--- config.mk ---
export PLATFORM = ihp-sg13g2
export DESIGN_NAME = multiword_add_seq
export DESIGN_NICKNAME = d
export VERILOG_FILES = /design/src/rtl/adder_pkg.sv /design/src/rtl/multiword_add_seq_word_sel.sv /design/src/rtl/multiword_add_seq.sv
export VERILOG_INCLUDE_DIRS = /design/src /design/src/rtl
export SDC_FILE = /design/constraint.sdc
export NUM_CORES = 1
export LEC_CHECK = 0
export BUFFER_PORTS_ARGS = -buffer_cell sg13g2_buf_2
export CAP_MARGIN = 20
export CORE_AREA = 18 18 158 161
export CTS_CLUSTER_SIZE = 8
export DETAILED_ROUTE_END_ITERATION = 8
export DIE_AREA = 0 0 176 179
export PLACE_DENSITY = 0.71
export SLEW_MARGIN = 20
export SYNTH_ARGS = -nofsm -noshare
export SYNTH_HDL_FRONTEND = slang
export SYNTH_HIERARCHICAL = 1
export SYNTH_SLANG_ARGS = --single-unit
--- constraint.sdc ---
create_clock -name clk -period 1.5 [get_ports clk]
set_input_delay 0.15 -clock clk [delete_from_list [all_inputs] [get_ports clk]]
set_output_delay 0.15 -clock clk [all_outputs]
set_load 0.01 [all_outputs]
--- src/rtl/define.v ---
// Global adder sizing shared by the multiword adder sequencer and its group adder.
`ifndef ADDER_DEFINE_V
`define ADDER_DEFINE_V
`define INPUTSIZE 8
`define GROUPSIZE 4
`endif

--- src/rtl/adder_pkg.sv ---
// Shared FSM state encoding and beat-counter sizing for the multiword adder sequencer.
`include "define.v"

package adder_pkg;

    // Wide enough to index the largest supported operation of 16 beats.
    localparam int BEAT_W    = 4;
    localparam int MAX_WORDS = 16;

    typedef enum logic [1:0] {
        ST_IDLE = 2'd0,
        ST_BUSY = 2'd1,
        ST_DONE = 2'd2
    } state_e;

endpackage

--- src/rtl/multiword_add_seq_word_sel.sv ---
// Selects one INPUTSIZE-wide word out of an N-bit operand by beat index (word 0 = LSBs).
module word_sel
    import adder_pkg::*;
#(
    parameter int INPUTSIZE = 8,
    parameter int WORDS     = 4
) (
    input  logic [INPUTSIZE*WORDS-1:0] vec_i,
    input  logic [BEAT_W-1:0]          beat_i,
    output logic [INPUTSIZE-1:0]       word_o
);

    logic [WORDS-1:0][INPUTSIZE-1:0] words;

    assign words = vec_i;

    // Explicit compare-mux keeps the index width independent of WORDS.
    always_comb begin
        word_o = '0;
        for (int i = 0; i < WORDS; i++) begin
            if (beat_i == BEAT_W'(i)) word_o = words[i];
        end
    end

endmodule

--- src/rtl/multiword_add_seq.sv ---
// Sequences an N-bit add over WORDS beats through an external INPUTSIZE-bit group adder.
// Optional subtract mode is enabled by defining ADDSEQ_SUB_EN.
`include "define.v"

module multiword_add_seq
    import adder_pkg::*;
#(
    parameter int INPUTSIZE = `INPUTSIZE,
    parameter int WORDS     = 4
) (
    input  logic                       clk,
    input  logic                       rst,
    input  logic                       in_valid,
    output logic                       in_ready,
    input  logic [INPUTSIZE*WORDS-1:0] in_a,
    input  logic [INPUTSIZE*WORDS-1:0] in_b,
    input  logic                       in_cin,
`ifdef ADDSEQ_SUB_EN
    input  logic                       in_sub,
`endif
    output logic [INPUTSIZE-1:0]       add_a,
    output logic [INPUTSIZE-1:0]       add_b,
    output logic                       add_c0,
    input  logic [INPUTSIZE:0]         add_s,
    output logic                       out_valid,
    input  logic                       out_ready,
    output logic [INPUTSIZE*WORDS-1:0] out_sum,
    output logic                       out_carry
);

    localparam int N = INPUTSIZE * WORDS;

    state_e                          state_q, state_d;
    logic [BEAT_W-1:0]               beat_q, beat_d;
    logic                            carry_q, carry_d;
    logic                            cout_q, cout_d;
    logic                            sub_q, sub_d;
    logic [N-1:0]                    a_q, a_d, b_q, b_d;
    logic [WORDS-1:0][INPUTSIZE-1:0] sum_q, sum_d;
    logic [INPUTSIZE-1:0]            word_a, word_b;
    logic                            sub_w;

`ifdef ADDSEQ_SUB_EN
    assign sub_w = in_sub;
`else
    assign sub_w = 1'b0;
`endif

    word_sel #(.INPUTSIZE(INPUTSIZE), .WORDS(WORDS)) u_sel_a (
        .vec_i  (a_q),
        .beat_i (beat_q),
        .word_o (word_a)
    );

    word_sel #(.INPUTSIZE(INPUTSIZE), .WORDS(WORDS)) u_sel_b (
        .vec_i  (b_q),
        .beat_i (beat_q),
        .word_o (word_b)
    );

    assign out_sum   = sum_q;
    assign out_carry = cout_q;

    always_comb begin
        state_d   = state_q;
        beat_d    = beat_q;
        carry_d   = carry_q;
        cout_d    = cout_q;
        sub_d     = sub_q;
        a_d       = a_q;
        b_d       = b_q;
        sum_d     = sum_q;
        in_ready  = 1'b0;
        out_valid = 1'b0;
        add_a     = '0;
        add_b     = '0;
        add_c0    = 1'b0;
        case (state_q)
            ST_IDLE: begin
                in_ready = 1'b1;
                if (in_valid) begin
                    a_d     = in_a;
                    b_d     = in_b;
                    sub_d   = sub_w;
                    // Subtraction is a + ~b + 1, so the incoming carry is forced.
                    carry_d = sub_w ? 1'b1 : in_cin;
                    beat_d  = '0;
                    state_d = ST_BUSY;
                end
            end
            ST_BUSY: begin
                add_a  = word_a;
                add_b  = sub_q ? ~word_b : word_b;
                add_c0 = carry_q;
                for (int i = 0; i < WORDS; i++) begin
                    if (beat_q == BEAT_W'(i)) sum_d[i] = add_s[INPUTSIZE-1:0];
                end
                carry_d = add_s[INPUTSIZE];
                beat_d  = beat_q + 1'b1;
                if (beat_q == BEAT_W'(WORDS - 1)) begin
                    cout_d  = add_s[INPUTSIZE];
                    beat_d  = '0;
                    state_d = ST_DONE;
                end
            end
            ST_DONE: begin
                out_valid = 1'b1;
                if (out_ready) state_d = ST_IDLE;
            end
            default: state_d = ST_IDLE;
        endcase
    end

    always_ff @(posedge clk) begin
        if (rst) begin
            state_q <= ST_IDLE;
            beat_q  <= '0;
            carry_q <= 1'b0;
            cout_q  <= 1'b0;
            sub_q   <= 1'b0;
            a_q     <= '0;
            b_q     <= '0;
            sum_q   <= '0;
        end else begin
            state_q <= state_d;
            beat_q  <= beat_d;
            carry_q <= carry_d;
            cout_q  <= cout_d;
            sub_q   <= sub_d;
            a_q     <= a_d;
            b_q     <= b_d;
            sum_q   <= sum_d;
        end
    end

endmodule

==> results.md, run 1 <==
- Clk_skew: 0.0144 ns
- CTS tree: built
- Family with the most delay on the worst path: buffers and inverters
- First-pass GRT wire length: 31000 um
- DR pass1 iterations: 4
- Max-fanout violation count: 1
- MaxCap Viol Count: 0
- Metal3 WL: 8600 um
- Slew HR: 88.5%
- Post-synth top area share: 53.5%
- Core Rows: 37
- Crit-path max FO: 8
- Status: complete, but fails checks
- Netlist cell types: 28
- Hold Path Cell Cnt: 3
- Total gr overflow: 0
- DRT Metal2 WL: 11300 um
- Leading cell types in the layout, fill and taps excluded: 180 x nand2_1, 136 x buf_2, 104 x tiehi, 103 x a21oi_1, 103 x dfrbpq_1
- Clock Pin Slew Worst Setup and Hold Paths: 0.03 ns
- Type of the worst min-delay path: in -> reg
- Power per cell area: 557 nW/um^2
- Avg Cell Area, Syn: 16.8 um^2
- Failing checks: max-fanout violations
- Final routed DRC violation total: 0
- Most Frequent Cell on Critical Path: buf_2
- Worst VDD drop: 9360 uV
- Antenna Nets Post-Route: 0
- Startpoint types: register
- Post-Route Hold Slack: 0.0185 ns
- Area of the multi-input gates: 3800 um^2
- Die width: 176 um
- Clock latency on the worst-skew pair: 0.30 ns
- Cells after synthesis: 567
- Total Power: 6930 uW
- Crit path time final: 1.41 ns
- Final Hold Viols: 0
- H-tree depth: 4
- Stages on the worst setup path: 8
- Via count: 4479
- Crit. End Element: output pin
- DIE HEIGHT: 179 um
- Core outline area: 19500 um^2
- Max frequency: 710 MHz
- Area delta synth->final: 30.7%
- Crit-path slowest cell: dfrbpq_2
- FF+latch area: 5100 um^2
- Metal4 WL: 234 um
- Final WL: 20200 um
- Wire per inst: 23.4 um
- Endpoints failing setup: 0
- Initial Utilization: 48.8%
- Worst slew pin tran: 0.287 ns
- Setup TNS Final: 0 ns
- GP Congestion: 0.552
- Clock Path Buffers: 2
- Post-Place Setup Slack: 0.233 ns
- CP required: 1.35 ns
- Tot GR Track Use: 8.65%
- Sequential fraction of the synthesis area: 53.5%
- Crit Path Category: reg -> out
- R2R cell count: 6
- Antenna violations before repair: 0
- Top cells by area, synth: dfrbpq_1 53%, nand2_1 14%, a21oi_1 9.8%
- Starting DRT DRC Count: 255
- Num tapcells: 0
- Leakage: 0.515 uW
- Ant. Diodes: 0
- Final period util: 93.9%
- Clock sink count: 104
- CTS Buf Count: 17
- Synth Cell Area: 9520 um^2
- Dpl hpwl: 16300 um
- Flops & latches, synth: 104
- Critical path, cell by cell: buf_8, buf_2, buf_2, nor2b_1, a21oi_1, o21ai_1, and2_1, buf_2
- Highest Signal Layer: Metal5
- Root Buffer: buf_8
- Port buffer count: 129
- Slew Limit Fails: 0
- Flop-to-flop setup slack: 0.32 ns
- Vias per inst: 5.20
- Layout cell share with drive strength beyond 1: 19.5%
- FILL cells: 1018
- Die area: 31500 um^2
- Critical path arrival: 1.26 ns
- Dominant cell type by area after synthesis: dfrbpq_1
- I/O pins: 130
- Setup WS post-layout: 0.0919 ns
- Commonest non-fill, non-tap cell in the layout: nand2_1
- Yosys warns: 5
- Nets: 934
- RSZ-0062 raised after global routing: false
- WP buf/inv: 4
- Vias in the first global route: 4665
- CP max stage delay: 0.22 ns
- Pin count of the biggest net entering global routing: 17
flip-flops by register name (all words and copies together), names as in the netlist:
name / cells
a_q: 32
beat_q: 4
carry_q: 1
out_sum: 32
state_q: 2
b_q: 32
out_carry: 1
power by group:
group	total (uW)	internal [uW]	switching, uW
registers	3950	3910	45.2
clock network	2420	1610	812
logic	551	262	289
cells in the mapped netlist:
library cell and instances:
buf_1 14, buf_16 4, a221oi_1 1, buf_8 5
nor4_1 1, nor2_1 8, o21ai_1 17, a21oi_1 103
tiehi 1, nand2b_1 3, or2_1 1, mux2_1 32
nor3_1 1, and4_1 3, nor3_2 2, and2_1 19
nor2b_2 3, nand2_2 2, nand3_1 4, dfrbpq_1 104
nor2_2 2, inv_1 2, nand4_1 2, buf_2 13
nand3b_1 1, buf_4 6, nand2_1 180, nor2b_1 33
what timing repair did:
action,CTS,global route
setup buffers,1,1
resized for setup,3,3
hold buffers,0,17
endpoints found under the hold margin,0,17
endpoints found under the setup margin,12,16
pin swaps,1,1
through the flow:
stage	area, um^2	std cells	utilization [%]
after floorplan	10300	670	-
after global placement	11300	818	57.9
after detailed placement	11300	818	57.9
after CTS	12100	844	62.1
after global routing	12500	862	63.7
final	12500	862	63.7
tightest hold or removal path, delay by kind of cell:
family	cells	cell delay (ns)
buffers and inverters	1	0.06
AOI/OAI and AO/OA	1	0.05
and+or+nand+nor	1	0.03
per-layer routing:
metal	GRT usage, %	vias up
Metal1	-	2432
Metal2	22.6	1985
Metal3	13.1	59
Metal4	0.0440	3
Metal5	0	-
logic make-up (layout without fill, tap and decap cells):
| group | after synthesis | after routing | share of synthesized area (%) |
|---|---|---|---|
| buf+inv | 44 | 236 | 6.48 |
| other cells | 1 | 104 | 0.0762 |
| flops | 104 | 104 | 53.5 |
| mux | 32 | 32 | 6.10 |
| simple gates | 265 | 265 | 22.3 |
| compound gates | 121 | 121 | 11.6 |
layout make-up:
class | instances | area share [%]
Multi-Input combinational cell | 418 | 30.6
Tie cell | 104 | 6.06
Clock buffer | 17 | 6.02
Clock inverter | 8 | 0.350
Sequential cell | 104 | 40.9
Inverter | 2 | 0.0874
Timing Repair Buffer | 209 | 16.0
path summary, 6_finish.rpt:
kind,startpoint,endpoint
worst max register to register,state_q[1]$_SDFFE_PP0P_,a_q[27]$_SDFFE_PP0P_
worst max-delay path,beat_q[0]$_SDFFE_PP0P_,add_a[3]
worst min register to register,a_q[18]$_SDFFE_PP0P_,a_q[18]$_SDFFE_PP0P_
worst min-delay path,in_a[11],a_q[11]$_SDFFE_PP0P_
(Power assumes the default switching activity.)
==> run 2: changes to the inputs <==
--- a/config.mk
+++ b/config.mk
@@ -8,11 +8,12 @@
 export LEC_CHECK = 0
 export BUFFER_PORTS_ARGS = -buffer_cell sg13g2_buf_2
 export CAP_MARGIN = 20
-export CORE_AREA = 18 18 158 161
+export CORE_AREA = 18 18 137 170
 export CTS_CLUSTER_SIZE = 8
 export DETAILED_ROUTE_END_ITERATION = 8
-export DIE_AREA = 0 0 176 179
-export PLACE_DENSITY = 0.71
+export DIE_AREA = 0 0 155 188
+export MAX_ROUTING_LAYER = Metal4
+export PLACE_DENSITY = 0.78
 export SLEW_MARGIN = 20
 export SYNTH_ARGS = -nofsm -noshare
 export SYNTH_HDL_FRONTEND = slang
==> run 2 against run 1 <==
The run still ends with max-fanout violations unresolved. Sequential share of layout area is 0.85 points higher. Sequential power is essentially flat. First-iteration DRC count stayed put. Count of clock-buffer cells in the layout stayed put. Non-clock buffer count shrank 14. Largest cell class unchanged. Largest power group unchanged. Highest routed layer is now Metal4.
==> results.md, run 2 (synthesis gave the netlist of run 1 again) <==
- Status: complete, but fails checks
- Failing checks: max-fanout violations
- Commonest non-fill, non-tap cell in the layout: nand2_1
- Area delta synth->final: 28.1%
- Crit Path Category: reg -> out
- Wire per inst: 22.6 um
- Family with the most delay on the worst path: simple AND/OR/NAND/NOR gates
- Dpl hpwl: 15700 um
- Total gr overflow: 0
- Flop-to-flop setup slack: 0.18 ns
- Layout cell share with drive strength beyond 1: 19.7%
- DR pass1 iterations: 4
- DIE HEIGHT: 188 um
- Power per cell area: 564 nW/um^2
- Crit-path slowest cell: dfrbpq_1
- CP required: 1.35 ns
- Crit-path max FO: 8
- Nets: 920
- Clk_skew: 0.00682 ns
- Via count: 4426
- Vias in the first global route: 4685
- Final WL: 19100 um
- Final routed DRC violation total: 0
- Antenna violations before repair: 0
- H-tree depth: 4
- MaxCap Viol Count: 0
- GP Congestion: 0.664
- Type of the worst min-delay path: in -> reg
- Worst VDD drop: 35400 uV
- Worst slew pin tran: 0.286 ns
- Starting DRT DRC Count: 255
- Clock sink count: 104
- Crit path time final: 1.40 ns
- Max frequency: 716 MHz
- Leading cell types in the layout, fill and taps excluded: 180 x nand2_1, 135 x buf_2, 104 x tiehi, 103 x a21oi_1, 103 x dfrbpq_1
- Antenna Nets Post-Route: 0
- Clock Path Buffers: 2
- Worst Hold Endpoint: a_q[17]$_SDFFE_PP0P_
- Die area: 29100 um^2
- Setup TNS Final: 0 ns
- FILL cells: 852
- Critical path, cell by cell: buf_1, nor2_1, nand2_2, o21ai_1, and2_1, buf_2
- Final Hold Viols: 0
- Hold Path Origin: in_a[17]
- Slew Limit Fails: 0
- Final core occ: 69.8%
- Critical path arrival: 1.25 ns
- Initial Utilization: 54.5%
- I/O pins: 130
- Pin count of the biggest net entering global routing: 17
- First-pass GRT wire length: 30200 um
- Clock latency on the worst-skew pair: 0.30 ns
- Worst R2R End: b_q[10]$_SDFFE_PP0P_
- Max-fanout violation count: 1
- Num tapcells: 0
- Die width: 155 um
- Total Power: 6870 uW
- Port buffer count: 129
- Slew HR: 88.6%
- Core Rows: 39
- R2R cell count: 7
- Core outline area: 17500 um^2
- CP max stage delay: 0.22 ns
- Tot GR Track Use: 12.5%
- Endpoints failing setup: 0
- RSZ-0062 raised after global routing: false
- Post-Place Setup Slack: 0.109 ns
- Clock Pin Slew Worst Setup and Hold Paths: 0.03 ns
- Leakage: 0.399 uW
- Startpoint types: register
- CTS Buf Count: 17
- Root Buffer: buf_8
- Crit. End Element: output pin
- Vias per inst: 5.22
- Hold Path Cell Cnt: 3
- Setup WS post-layout: 0.104 ns
- WP buf/inv: 2
- Worst R2R Start: state_q[1]$_SDFFE_PP0P_
- Ant. Diodes: 0
- CTS tree: built
- Final period util: 93.1%
[run 2: cell types whose count changed in the layout (fill, tap and decap cells not counted), sizes merged]
cell | previous run | this run
dlygate4sd3 | 17 | 2
buf | 209 | 210
[run 2: through the flow]
step | cell area (um^2) | hold WS, ns | instances
after floorplan | 10300 | 0.256 | 670
after global placement | 11300 | 0.283 | 818
after detailed placement | 11300 | 0.288 | 819
after CTS | 12100 | 0.00798 | 844
after global routing | 12200 | 0.000138 | 848
final | 12200 | 0.0226 | 848
[run 2: cell type report]
class | instances | area [um^2] | share of cell area, %
timing repair buffer | 195 | 1730 | 14.2
tie | 104 | 755 | 6.19
multi-input combinational | 418 | 3810 | 31.2
clock buffer | 17 | 749 | 6.14
sequential | 104 | 5100 | 41.8
clock inverter | 8 | 43.5 | 0.357
inverter | 2 | 10.9 | 0.0893
[run 2: timing repair]
item,CTS,global route
pin swaps,0,2
setup endpoints to repair,2,26
resized for setup,1,6
setup buffers,0,2
endpoints found under the hold margin,0,2
hold buffers,0,2
[run 2: worst max path at each step]
| stage | from | cells after the start | end |
|---|---|---|---|
| floorplan | beat_q[0]$_SDFFE_PP0P_ | 5 | out_sum[10]$_SDFFE_PP0P_ |
| global placement | beat_q[0]$_SDFFE_PP0P_ | 7 | add_a[3] |
| detailed placement | state_q[1]$_SDFFE_PP0P_ | 7 | b_q[10]$_SDFFE_PP0P_ |
| CTS | beat_q[0]$_SDFFE_PP0P_ | 7 | add_b[2] |
| global route | beat_q[3]$_SDFFE_PP0P_ | 6 | add_b[2] |
| finish | beat_q[3]$_SDFFE_PP0P_ | 6 | add_b[1] |
[run 2: worst register-to-register path: stages (launching register included)]
cell and delay (ns):
dfrbpq_1 0.23, nor2_2 0.10, and2_2 0.20, buf_8 0.10
buf_1 0.18, buf_1 0.20, nand2_1 0.10, a21oi_1 0.08
[run 2: report_power, final]
part	internal [uW]	switching, uW
clock network	1610	789
logic	239	280
registers	3910	44.7
total	5760	1110
[run 2: routing by layer]
layer | track usage, % | vias up | wire length (um)
Metal1 | - | 2398 | -
Metal2 | 23.8 | 1942 | 10700
Metal3 | 13.2 | 86 | 7900
Metal4 | 0.307 | 0 | 543
Metal5 | - | - | 0
